==> config.mk <==
export PLATFORM = asap7
export DESIGN_NAME = tow_arena
export DESIGN_NICKNAME = d
export VERILOG_FILES = /design/src/rtl/tow_arena.sv
export SDC_FILE = /design/constraint.sdc
export NUM_CORES = 1
export LEC_CHECK = 0
export ABC_AREA = 1
export ABC_CLOCK_PERIOD_IN_PS = 786
export BUFFER_PORTS_ARGS = -buffer_cell BUFx2_ASAP7_75t_R
export CAP_MARGIN = 20
export CORE_AREA = 1 1 9.3 9.5
export CORNER = TC
export CTS_BUF_LIST = BUFx16f_ASAP7_75t_R
export CTS_CLUSTER_DIAMETER = 40
export DETAILED_ROUTE_END_ITERATION = 16
export DIE_AREA = 0 0 10.3 10.5
export REMOVE_ABC_BUFFERS = 1
export SLEW_MARGIN = 20
export SYNTH_ARGS = -nofsm -noshare
export SYNTH_HDL_FRONTEND = slang
export SYNTH_SLANG_ARGS = --single-unit
export TNS_END_PERCENT = 1
==> constraint.sdc <==
# times in ps, capacitances in fF
create_clock -name clk -period 786 [get_ports clk]
set_input_delay 157.2 -clock clk [delete_from_list [all_inputs] [get_ports clk]]
set_output_delay 157.2 -clock clk [all_outputs]
set_load 5 [all_outputs]
==> src/rtl/tow_arena.sv <==
// Tug-of-war light game: two players push a single light toward their own end of the field.
// Define TOW_CPU_EN to replace player 2 with an LFSR-driven CPU opponent throttled by cpu_level.
module tow_arena #(
    parameter int FIELD       = 9,
    parameter int WIN_ROUNDS  = 3,
    parameter int HOLD_CYCLES = 4
) (
    input  logic                              clk,
    input  logic                              reset,
    input  logic                              p1_in,
    input  logic                              p2_in,
    input  logic [3:0]                        cpu_level,
    output logic [FIELD-1:0]                  field,
    output logic [$clog2(WIN_ROUNDS+1)-1:0]   score1,
    output logic [$clog2(WIN_ROUNDS+1)-1:0]   score2,
    output logic                              round_over,
    output logic [1:0]                        match_winner
);

    localparam int PW     = (FIELD > 1) ? $clog2(FIELD) : 1;
    localparam int SW     = $clog2(WIN_ROUNDS + 1);
    localparam int HW     = $clog2(HOLD_CYCLES + 1);
    localparam int CENTER = (FIELD - 1) / 2;

    typedef enum logic [1:0] {PLAY, ROUND_END, MATCH_END} state_t;

    state_t          state_reg, state_next;
    logic [PW-1:0]   pos_reg, pos_next;
    logic [HW-1:0]   hold_reg, hold_next;
    logic [SW-1:0]   score1_next, score2_next;
    logic [1:0]      match_winner_next;
    logic [FIELD-1:0] onehot_next, field_next;
    logic            round_over_next;
    logic            p1_q_reg, p2_q_reg;
    logic            p1_press, p2_press;

    assign p1_press = p1_in & ~p1_q_reg;

`ifdef TOW_CPU_EN
    logic [9:0] lfsr_reg;
    logic       unused_p2;

    // Fibonacci LFSR, taps 10 and 7; low nibble is a uniform-ish 0..15 draw.
    always_ff @(posedge clk) begin
        if (reset) lfsr_reg <= 10'h001;
        else       lfsr_reg <= {lfsr_reg[8:0], lfsr_reg[9] ^ lfsr_reg[6]};
    end

    assign p2_press  = (lfsr_reg[3:0] < cpu_level);
    assign unused_p2 = p2_in ^ p2_q_reg;
`else
    logic unused_cpu;

    assign p2_press   = p2_in & ~p2_q_reg;
    assign unused_cpu = ^cpu_level;
`endif

    always_comb begin
        state_next        = state_reg;
        pos_next          = pos_reg;
        hold_next         = hold_reg;
        score1_next       = score1;
        score2_next       = score2;
        match_winner_next = match_winner;
        case (state_reg)
            PLAY: begin
                if (p1_press && !p2_press) begin
                    if (pos_reg == '0) begin
                        if (score1 < SW'(WIN_ROUNDS)) score1_next = score1 + SW'(1);
                        hold_next = '0;
                        if (score1_next == SW'(WIN_ROUNDS)) begin
                            state_next        = MATCH_END;
                            match_winner_next = 2'b01;
                        end else begin
                            state_next = ROUND_END;
                        end
                    end else begin
                        pos_next = pos_reg - PW'(1);
                    end
                end else if (p2_press && !p1_press) begin
                    if (pos_reg == PW'(FIELD - 1)) begin
                        if (score2 < SW'(WIN_ROUNDS)) score2_next = score2 + SW'(1);
                        hold_next = '0;
                        if (score2_next == SW'(WIN_ROUNDS)) begin
                            state_next        = MATCH_END;
                            match_winner_next = 2'b10;
                        end else begin
                            state_next = ROUND_END;
                        end
                    end else begin
                        pos_next = pos_reg + PW'(1);
                    end
                end
            end
            ROUND_END: begin
                // The win edge itself is the first blank cycle, so count to HOLD_CYCLES-1.
                if (hold_reg == HW'(HOLD_CYCLES - 1)) begin
                    state_next = PLAY;
                    pos_next   = PW'(CENTER);
                end else begin
                    hold_next = hold_reg + HW'(1);
                end
            end
            MATCH_END: ;
            default: begin
                state_next = PLAY;
                pos_next   = PW'(CENTER);
            end
        endcase
    end

    generate
        for (genvar gi = 0; gi < FIELD; gi++) begin : g_decode
            assign onehot_next[gi] = (pos_next == PW'(gi));
        end
    endgenerate

    assign field_next      = (state_next == PLAY) ? onehot_next : '0;
    assign round_over_next = (state_next == ROUND_END);

    always_ff @(posedge clk) begin
        if (reset) begin
            state_reg    <= PLAY;
            pos_reg      <= PW'(CENTER);
            hold_reg     <= '0;
            p1_q_reg     <= 1'b0;
            p2_q_reg     <= 1'b0;
            field        <= FIELD'(1) << CENTER;
            score1       <= '0;
            score2       <= '0;
            round_over   <= 1'b0;
            match_winner <= 2'b00;
        end else begin
            state_reg    <= state_next;
            pos_reg      <= pos_next;
            hold_reg     <= hold_next;
            p1_q_reg     <= p1_in;
            p2_q_reg     <= p2_in;
            field        <= field_next;
            score1       <= score1_next;
            score2       <= score2_next;
            round_over   <= round_over_next;
            match_winner <= match_winner_next;
        end
    end

endmodule
==> results by group, run 1 <==
Global route
  • Vias in the first global route: 1298
  • Grt total ovfl: 0
  • Overall routing resource usage: 4.15%
  • First-pass GRT wire length: 576 µm
  • Largest net degree at the start of global routing: 14

Finish
  • Max FFs per register: 9
  • Fin nets: 208
  • Diode count: 0
  • Design area: 26.9 µm²
  • Share of layout cells above drive strength 1: 30.8%
  • Area growth syn-to-layout: 16.0%
  • Layout fillers: 357

Floorplan
  • I/O pins: 24
  • CORE AREA: 69.2 µm²
  • Die Y: 10.5 µm
  • Die area: 108 µm²
  • Initial core utilization: 33.5%
  • DIE WIDTH: 10.3 µm
  • Std cell rows: 31

Synthesis
  • Register area share after synthesis: 32.7%
  • Syn_area_per_cell: 0.129 µm²
  • Yosys warnings: 1
  • Synth area leaders: DFFHQNx1, NOR3x1, NAND2x1, NOR2x1, AOI21x1
  • Top-area cell type share of the netlist area: 32.7%
  • Synth top cells by count: INVx1, DFFHQNx1, NAND2x1
  • Syn Inst Count: 180
  • Main synth FF type: DFFHQNx1
  • Most frequent cell after synthesis: INVx1
  • Post-synth ARST share: 0%
  • FF+latch count, synth: 26
  • Biggest area consumer among synthesized cells: DFFHQNx1
  • Synth cell types: 25
  • Synthesized area: 23.2 µm²

CTS
  • TritonCTS Buffers: 3
  • Post-CTS Setup Bufs: 0
  • Max Root-Sink Buffers: 2
  • CTS resizes: 0
  • CTS Root Cell: BUFx16f
  • CTS clk-pin slew, worst paths: 12 ps
  • # hold bufs at CTS: 0
  • CTS tree: built
  • H-tree depth: 1
  • CTS Sinks: 26
  • Worst-Skew Late Latency: 38 ps

STA
  • Worst Setup Slack, final: 429 ps
  • Slew headroom: 70.3%
  • Final setup viols: 0
  • Final count of hold timing violations: 0
  • Crit share post-route: 45.4%
  • Setup_tns: 0 ps
  • Worst-margin pin slew: 95.2 ps
  • Max Freq: 2800 MHz
  • Post-layout min period: 357 ps
  • Clock skew: 2.50 ps
  • Max-slew violations: 0
  • Unrepaired setup endpoints after global routing: false

Worst setup path
  • Largest stage delay on the critical path: 25 ps
  • Worst setup EP type: flip-flop
  • Number of cells on the critical path: 11
  • Worst EP arrival: 381 ps
  • R2r startpoint: pos_reg[0]$_SDFF_PP0_
  • Critical path required time: 810 ps
  • CP max FO: 5
  • CP max stage cell: INVx1
  • R2R Path End: field[3]$_SDFF_PP0_
  • WP buf/inv: 4
  • WS Path Type: in -> reg
  • Flop-to-flop setup slack: 483 ps
  • Crit-path leading delay family: simple AND/OR/NAND/NOR gates
  • CP dominant cell by count: NAND2x2
  • Crit path cell chain: BUFx2 -> NAND2x2 -> INVx2 -> NAND2x2 -> AO21x1 -> NAND2x1 -> NAND2x2 -> INVx1 -> NOR2x1 -> INVx1 -> NOR3x1
  • R2R depth: 8
  • Setup crit start kind: input pin

Placed design
  • Worst slack, placed: 383 ps
  • Port Buf Inserts: 19
  • Dpl hpwl: 282 µm
  • Routability cong.: 0.495
  • Post-DP Area: 25.9 µm²

Routing
  • M4 Routed Length: 22 µm
  • Total Wirelength: 332 µm
  • Drt drc: 0
  • WL M3: 156 µm
  • ANT nets after route: 0
  • Vias per cell: 5.13
  • First-pass DRT Iterations: 2
  • Routed len/inst: 1.28 µm
  • Iter 0 DRT Violations: 27
  • DR vias: 1333
  • Wire length on M2: 144 µm
  • Uppermost layer routed: M5

Min path
  • HP Start: score2[1]$_SDFFE_PP0P_
  • Hold depth: 1
  • Hold Path Sink: score2[0]$_SDFFE_PP0P_
  • Hold WC Path Type: reg -> reg

Pwr
  • P_leak: 22.1 nW
  • PD cells: 4260 mW/mm²
  • Max VDD drop: 0.00158 V
  • Total Power: 0.000115 W

Run status
  • Status: completed

Flow run
  • Max Cap Viol: 0
## per-stage QoR
| step | std cells | util, % | hold WS [ps] |
|---|---|---|---|
| global route | 260 | 38.9 | 53.9 |
| floorplan | 176 | - | 51.4 |
| CTS | 260 | 38.9 | 53.6 |
| finish | 260 | 38.9 | 53.2 |
| global placement | 257 | 37.5 | 53.3 |
| detailed placement | 257 | 37.5 | 53.1 |
## cell usage in the layout (no fill, tap or decap), types with 4 or more instances in the layout
cell and count:
AND2x2 9, DFFHQNx1 26, NAND2x1 19, BUFx2 19
NOR3x1 11, OAI21x1 7, INVx1 28, AO21x1 10
NAND3x2 4, OA21x2 5, INVx2 8, AOI21x1 11
NAND2x2 5, NOR2x1 17
## kinds of logic (layout without fill, tap and decap cells)
family | after synthesis | in the layout | synth area share, %
and+or+nand+nor | 76 | 76 | 40.4
DFF | 26 | 26 | 32.7
buffers and inverters | 41 | 59 | 9.50
AOI/OAI and AO/OA | 37 | 37 | 17.4
## power breakdown
group | leakage (nW) | switching (W) | internal, W
clock | 1.53 | 0.0000132 | 0.0000265
sequential | 5.75 | 0.00000251 | 0.0000426
combinational | 14.8 | 0.0000200 | 0.00000971
total | 22.1 | 0.0000357 | 0.0000788
## worst reg2reg max path: cells and delay by family (launching register included)
kind	cells	stage delay, ps
simple gates	7	187
flops	1	84
compound gates	1	26
## final cells by class
| cell class | instances | area (µm²) | share of cell area, % |
|---|---|---|---|
| Multi-Input combinational cell | 113 | 13.4 | 49.8 |
| Sequential cell | 26 | 7.58 | 28.2 |
| Tap cell | 62 | 1.81 | 6.72 |
| Inverter | 37 | 1.76 | 6.56 |
| Timing Repair Buffer | 19 | 1.39 | 5.15 |
| Clock buffer | 3 | 0.962 | 3.58 |
## worst max path at each step
stage                     slack (ps)             endpoint  startpoint
after floorplan                  423  field[5]$_SDFF_PP0_       p2_in
after global placement           385  field[5]$_SDFF_PP0_       p2_in
after detailed placement         383  field[5]$_SDFF_PP0_       p2_in
after CTS                        428  field[5]$_SDFF_PP0_       p2_in
after global routing             415  field[5]$_SDFF_PP0_       p2_in
final                            429  field[5]$_SDFF_PP0_       p2_in
## per-layer routing
layer,track usage (%),vias to the layer above
M7,0,-
M1,-,594
M6,0,0
M5,1.33,0
M4,1.98,9
M3,8.20,29
M2,8.70,701
(Power assumes the default switching activity.)
==> run 2, diff against run 1 <==
- ABC_CLOCK_PERIOD_IN_PS: 786 -> 360
- clock period: 786 -> 360 ps (I/O delays scaled with it)
==> results by group, run 2 (same netlist as run 1, synthesis figures left out) <==
Routing
  • ANT nets after route: 0 (unchanged)
  • Vias per cell: 5.13 (about the same)
  • Iter 0 DRT Violations: 22 (was 27)
  • DR vias: 1335 (was 1333)
  • First-pass DRT Iterations: 2 (unchanged)
  • Wire length on M2: 138 µm (was 144 µm)
  • Routed len/inst: 1.29 µm (was 1.28 µm)
  • WL M3: 164 µm (was 156 µm)
  • Total Wirelength: 335 µm (was 332 µm)
  • M4 Routed Length: 25 µm (was 22 µm)
  • Drt drc: 0 (unchanged)

STA
  • Worst-margin pin slew: 97.0 ps (was 95.2 ps)
  • Final hold slack: 53.3 ps (was 53.2 ps)
  • Setup_tns: 0 ps (unchanged)
  • Crit share post-route: 85.1%
  • Max-slew violations: 0 (unchanged)
  • Final count of hold timing violations: 0 (unchanged)
  • Slew headroom: 69.7% (was 70.3%)
  • Unrepaired setup endpoints after global routing: false (unchanged)
  • Max Freq: 3270 MHz
  • Final setup viols: 0 (unchanged)
  • Post-layout min period: 306 ps
  • Clock skew: 2.32 ps (was 2.50 ps)

Finish
  • Commonest non-fill, non-tap cell in the layout: INVx1 (unchanged)
  • Diode count: 0 (unchanged)
  • Register area: 7.58 µm² (unchanged)
  • Max FFs per register: 9 (unchanged)
  • Share of layout cells above drive strength 1: 30.8% (unchanged)
  • Commonest cells after routing, fill and taps aside: INVx1, DFFHQNx1, NAND2x1, BUFx2, NOR2x1 (unchanged)
  • Area of the multi-input gates: 13.4 µm² (unchanged)
  • Final instance count without filler cells: 260 (unchanged)
  • Area growth syn-to-layout: 16.0% (unchanged)
  • Fin nets: 208 (unchanged)
  • Layout fillers: 347 (was 357)

Floorplan
  • CORE AREA: 69.2 µm² (unchanged)
  • Initial core utilization: 33.5% (unchanged)
  • I/O pins: 24 (unchanged)
  • Die area: 108 µm² (unchanged)
  • Std cell rows: 31 (unchanged)
  • Die Y: 10.5 µm (unchanged)
  • DIE WIDTH: 10.3 µm (unchanged)

CTS
  • CTS tree: built (unchanged)
  • Post-CTS Setup Bufs: 0 (unchanged)
  • # hold bufs at CTS: 0 (unchanged)
  • Max Root-Sink Buffers: 2 (unchanged)
  • CTS Sinks: 26 (unchanged)
  • Worst-Skew Late Latency: 37 ps (was 38 ps)
  • CTS clk-pin slew, worst paths: 12 ps (about the same)
  • CTS Root Cell: BUFx16f (unchanged)
  • H-tree depth: 1 (unchanged)
  • CTS resizes: 0 (unchanged)
  • TritonCTS Buffers: 3 (unchanged)

Placed design
  • Routability cong.: 0.496 (was 0.495)
  • Dpl hpwl: 281 µm (was 282 µm)
  • Placed insts: 257 (unchanged)
  • Port Buf Inserts: 19 (unchanged)

Worst setup path
  • Critical path required time: 390 ps (was 810 ps)
  • WP buf/inv: 0 (was 4)
  • Crit path cell chain: NAND2x2 -> NOR3x2 -> NAND2x1 -> NAND2x1 -> AOI21x1 -> NOR3x2 -> NAND3x2 -> NOR3x1 (was BUFx2 -> NAND2x2 -> INVx2 -> NAND2x2 -> AO21x1 -> NAND2x1 -> NAND2x2 -> INVx1 -> NOR2x1 -> INVx1 -> NOR3x1)
  • CP max stage cell: DFFHQNx1 (was INVx1)
  • CP max FO: 5 (unchanged)
  • Largest stage delay on the critical path: 84 ps (was 25 ps)
  • Worst setup EP type: flip-flop (unchanged)
  • WS Path Type: reg -> reg (was in -> reg)
  • Crit-path leading delay family: simple AND/OR/NAND/NOR gates (unchanged)
  • Worst EP arrival: 336 ps (was 381 ps)
  • Setup crit start kind: flip-flop (was input pin)

Global route
  • Overall routing resource usage: 4.13% (was 4.15%)
  • Grt total ovfl: 0 (unchanged)
  • First-pass GRT wire length: 579 µm (was 576 µm)
  • Largest net degree at the start of global routing: 14 (unchanged)
  • Vias in the first global route: 1310 (was 1298)

Pwr
  • Max VDD drop: 0.00360 V (was 0.00158 V)
  • Total Power: 0.000251 W (was 0.000115 W)
  • P_leak: 22.1 nW (unchanged)
  • PD cells: 9320 mW/mm² (was 4260 mW/mm²)

Flow run
  • Max Cap Viol: 0 (unchanged)

Run status
  • Status: completed (unchanged)

Min path
  • Hold WC Path Type: reg -> reg (unchanged)
==> run 2: power by group <==
| part | internal [W] | switching (W) | leakage, nW |
|---|---|---|---|
| registers | 0.0000931 | 0.00000552 | 5.75 |
| clock network | 0.0000579 | 0.0000294 | 1.53 |
| logic | 0.0000212 | 0.0000437 | 14.8 |
| total | 0.000172 | 0.0000787 | 22.1 |
==> run 2: worst reg2reg max path: stages, from the launching register on <==
cell and delay, ps:
DFFHQNx1 84, NAND2x2 42, NOR3x2 26, NAND2x1 20, NAND2x1 12, AOI21x1 27
NOR3x2 35, NAND3x2 37, NOR3x1 18
==> run 2: metrics by stage <==
| step | util [%] | instance area (µm²) | setup WS [ps] |
|---|---|---|---|
| 3_3_place_gp | 37.5 | 25.9 | 44.2 |
| 5_1_grt | 38.9 | 26.9 | 37.8 |
| 6_report | 38.9 | 26.9 | 53.8 |
| 3_5_place_dp | 37.5 | 25.9 | 44.0 |
| 4_1_cts | 38.9 | 26.9 | 50.9 |
| 2_1_floorplan | - | 22.7 | 70.3 |
==> run 2: final timing paths <==
| check | from | to | slack (ps) | cells after the start |
|---|---|---|---|---|
| worst min-delay path | score2[1]$_SDFFE_PP0P_ | score2[0]$_SDFFE_PP0P_ | 53 | 1 |
| worst max register to register | pos_reg[0]$_SDFF_PP0_ | field[2]$_SDFF_PP0_ | 54 | 8 |
| worst min register to register | score2[1]$_SDFFE_PP0P_ | score2[0]$_SDFFE_PP0P_ | 53 | 1 |
| worst max-delay path | pos_reg[0]$_SDFF_PP0_ | field[2]$_SDFF_PP0_ | 54 | 8 |
==> run 2: cell type report <==
cell class / instances / share of cell area [%]
timing repair buffer: 19 / 5.15
clock buffer: 3 / 3.58
tap: 62 / 6.72
sequential: 26 / 28.2
inverter: 37 / 6.56
multi-input combinational: 113 / 49.8
==> run 2: per-layer routing <==
| metal | vias to the layer above | global-route usage, % | part of all wire, % |
|---|---|---|---|
| M3 | 40 | 8.34 | 49 |
| M2 | 692 | 8.74 | 41 |
| M5 | 0 | 1.09 | 2.1 |
| M4 | 7 | 1.87 | 7.5 |
| M1 | 596 | - | - |
| M6 | 0 | 0 | 0 |
| M7 | - | 0 | 0 |
==> run 3, diff against run 2 <==
- ABC_AREA: 1 -> 0
- CORE_AREA: 1 1 9.3 9.5 -> 1 1 8.9 9.1
- DIE_AREA: 0 0 10.3 10.5 -> 0 0 9.9 10.1
==> results by group, run 3 <==
Run status
  • Status: completed (unchanged)

Routing
  • Vias per cell: 5.75 (was 5.13)
  • Drt drc: 0 (unchanged)
  • DR vias: 1392 (was 1335)
  • Routed len/inst: 1.50 µm (was 1.29 µm)
  • ANT nets after route: 0 (unchanged)
  • Iter 0 DRT Violations: 39 (was 22)
  • Total Wirelength: 362 µm (was 335 µm)
  • First-pass DRT Iterations: 2 (unchanged)

Synthesis
  • Yosys warnings: 1 (unchanged)
  • Synth area leaders: DFFHQNx1, AND2x2, NOR2x1, NAND2x1, INVx1 (was DFFHQNx1, NOR3x1, NAND2x1, NOR2x1, AOI21x1)
  • Most frequent cell after synthesis: DFFHQNx1 (was INVx1)
  • Register area share after synthesis: 36.1% (was 32.7%)
  • Adder-cell share of the synthesized area: 0% (unchanged)
  • FF+latch count, synth: 26 (unchanged)
  • Post-synth ARST share: 0% (unchanged)
  • XOR/XNOR Fraction of Synth Area: 0% (unchanged)
  • Top-area cell type share of the netlist area: 36.1% (was 32.7%)
  • Main synth FF type: DFFHQNx1 (unchanged)
  • Biggest area consumer among synthesized cells: DFFHQNx1 (unchanged)
  • Syn_area_per_cell: 0.128 µm² (was 0.129 µm²)
  • Synth top cells by count: DFFHQNx1, INVx1, AND2x2 (was INVx1, DFFHQNx1, NAND2x1)
  • Post-synthesis compound-gate area fraction: 22.8% (was 17.4%)
  • Simple logic cell fraction of the synthesized area: 32.5% (was 40.4%)
  • Syn Inst Count: 164 (was 180)
  • Synth cell types: 35 (was 25)
  • Synthesized area: 21.0 µm² (was 23.2 µm²)
  • Main combinational cell family by area after synthesis: simple AND/OR/NAND/NOR gates (unchanged)

Global route
  • Largest net degree at the start of global routing: 15 (was 14)
  • Overall routing resource usage: 4.66% (was 4.13%)
  • First-pass GRT wire length: 599 µm (was 579 µm)
  • Vias in the first global route: 1317 (was 1310)
  • Grt total ovfl: 0 (unchanged)

Finish
  • Commonest non-fill, non-tap cell in the layout: DFFHQNx1 (was INVx1)
  • Share of layout cells above drive strength 1: 35.3% (was 30.8%)
  • Max FFs per register: 9 (unchanged)
  • Finished Core Util: 40.1% (was 38.9%)
  • Area growth syn-to-layout: 17.2% (was 16.0%)
  • Fin nets: 193 (was 208)
  • Commonest cells after routing, fill and taps aside: DFFHQNx1, INVx1, BUFx2 (was INVx1, DFFHQNx1, NAND2x1, BUFx2, NOR2x1)
  • Diode count: 0 (unchanged)

CTS
  • CTS Root Cell: BUFx16f (unchanged)
  • CTS clk-pin slew, worst paths: 12 ps (about the same)
  • H-tree depth: 1 (unchanged)
  • Max Root-Sink Buffers: 2 (unchanged)
  • CTS resizes: 0 (unchanged)
  • CTS tree: built (unchanged)
  • # hold bufs at CTS: 0 (unchanged)
  • TritonCTS Buffers: 3 (unchanged)
  • CTS Sinks: 26 (unchanged)
  • Worst-Skew Late Latency: 37 ps (about the same)
  • Post-CTS Setup Bufs: 0 (unchanged)

Placed design
  • Port Buf Inserts: 19 (unchanged)
  • Routability cong.: 0.508 (was 0.496)
  • Dpl hpwl: 270 µm (was 281 µm)

Floorplan
  • Die area: 100 µm² (was 108 µm²)
  • I/O pins: 24 (unchanged)
  • Std cell rows: 29 (was 31)
  • CORE AREA: 61.3 µm² (was 69.2 µm²)
  • Die Y: 10.1 µm (was 10.5 µm)
  • Initial core utilization: 34.2% (was 33.5%)
  • DIE WIDTH: 9.90 µm (was 10.3 µm)

Worst setup path
  • Worst setup EP type: flip-flop (unchanged)
  • Worst EP arrival: 339 ps (was 336 ps)
  • CP max FO: 11 (was 5)
  • WS Path Type: reg -> reg (unchanged)
  • Largest stage delay on the critical path: 91 ps (was 84 ps)
  • Crit path cell chain: NAND2x2 -> OR5x1 -> OR3x1 -> AO31x2 -> OR4x2 -> OAI21x1 (was NAND2x2 -> NOR3x2 -> NAND2x1 -> NAND2x1 -> AOI21x1 -> NOR3x2 -> NAND3x2 -> NOR3x1)
  • Setup crit start kind: flip-flop (unchanged)
  • Critical path required time: 385 ps (was 390 ps)
  • Flop-to-flop setup slack: 46 ps (was 54 ps)
  • CP max stage cell: DFFHQNx1 (unchanged)

Pwr
  • P_leak: 21.8 nW (was 22.1 nW)
  • Max VDD drop: 0.00246 V (was 0.00360 V)
  • PD cells: 9370 mW/mm² (was 9320 mW/mm²)

STA
  • Final setup viols: 0 (unchanged)
  • Post-layout min period: 314 ps (was 306 ps)
  • Clock skew: 1.80 ps (was 2.32 ps)
  • Unrepaired setup endpoints after global routing: false (unchanged)
  • Slew headroom: 69.2% (was 69.7%)
  • Setup_tns: 0 ps (unchanged)
  • Final count of hold timing violations: 0 (unchanged)
  • Max-slew violations: 0 (unchanged)
  • Max Freq: 3190 MHz (was 3270 MHz)
  • Crit share post-route: 87.2% (was 85.1%)
  • Worst-margin pin slew: 98.6 ps (was 97.0 ps)

Flow run
  • Max Cap Viol: 0 (unchanged)

Min path
  • Hold WC Path Type: in -> reg (was reg -> reg)
[run 3: cell types whose count changed after synthesis, sizes merged, moves of 4 or more]
cell / previous run / this run
AND4: 0 / 6
AND2: 10 / 17
AOI21: 11 / 5
NOR3: 13 / 2
INV: 37 / 24
NAND3: 7 / 1
NOR2: 19 / 14
OR2: 0 / 4
NAND2: 24 / 14
[run 3: worst max-delay path: cells and delay by family (launching register included)]
| kind | cells | cell delay [ps] |
|---|---|---|
| DFF | 1 | 91 |
| AOI/OAI and AO/OA | 2 | 44 |
| and+or+nand+nor | 4 | 165 |
[run 3: layout make-up]
class,count,area (µm²)
clock inverters,1,0.0583
flip-flops and latches,26,7.58
well taps,58,1.69
repair buffers,22,1.65
inverters,24,1.05
fillers,301,36.7
multi-input cells,108,11.6
clock buffers,3,0.962
[run 3: worst paths after layout]
kind / start / to / cells after the start
max: pos_reg[0]$_SDFF_PP0_ / field[4]$_SDFF_PP1_ / 6
max reg2reg: pos_reg[0]$_SDFF_PP0_ / field[4]$_SDFF_PP1_ / 6
min reg2reg: score2[1]$_SDFFE_PP0P_ / score2[0]$_SDFFE_PP0P_ / 1
min: reset / round_over$_SDFF_PP0_ / 2
[run 3: per-layer routing]
layer	part of all wire, %	global-route usage [%]	vias up	routed length [µm]
M2	41	10.3	721	149
M1	-	-	597	-
M3	48	9.22	61	174
M6	0	0	0	0
M7	0	0	-	0
M5	2.8	1.47	0	10
M4	7.5	1.66	13	27
[run 3: through the flow]
stage | worst slack, ps | hold slack [ps] | power [W] | cell area (µm²) | std cells
6_report | 46.1 | 55.2 | 0.000230 | 24.6 | 242
5_1_grt | 37.9 | 55.4 | 0.000236 | 24.6 | 242
4_1_cts | 46.9 | 55.2 | 0.000232 | 24.6 | 242
3_5_place_dp | 26.2 | 56.9 | 0.000142 | 23.6 | 238
3_3_place_gp | 24.4 | 56.8 | 0.000142 | 23.6 | 238
2_1_floorplan | 52.8 | 54.0 | 0.000134 | 20.2 | 158
[run 3: kinds of logic after synthesis]
| kind of cell | Yosys count |
|---|---|
| buf+inv | 30 |
| flops | 26 |
| compound gates | 37 |
| simple gates | 71 |
[run 3: report_power, final]
group	switching (W)	internal, W	total (W)
combinational	0.0000250	0.0000178	0.0000429
sequential	0.00000490	0.0000924	0.0000973
clock	0.0000317	0.0000586	0.0000902
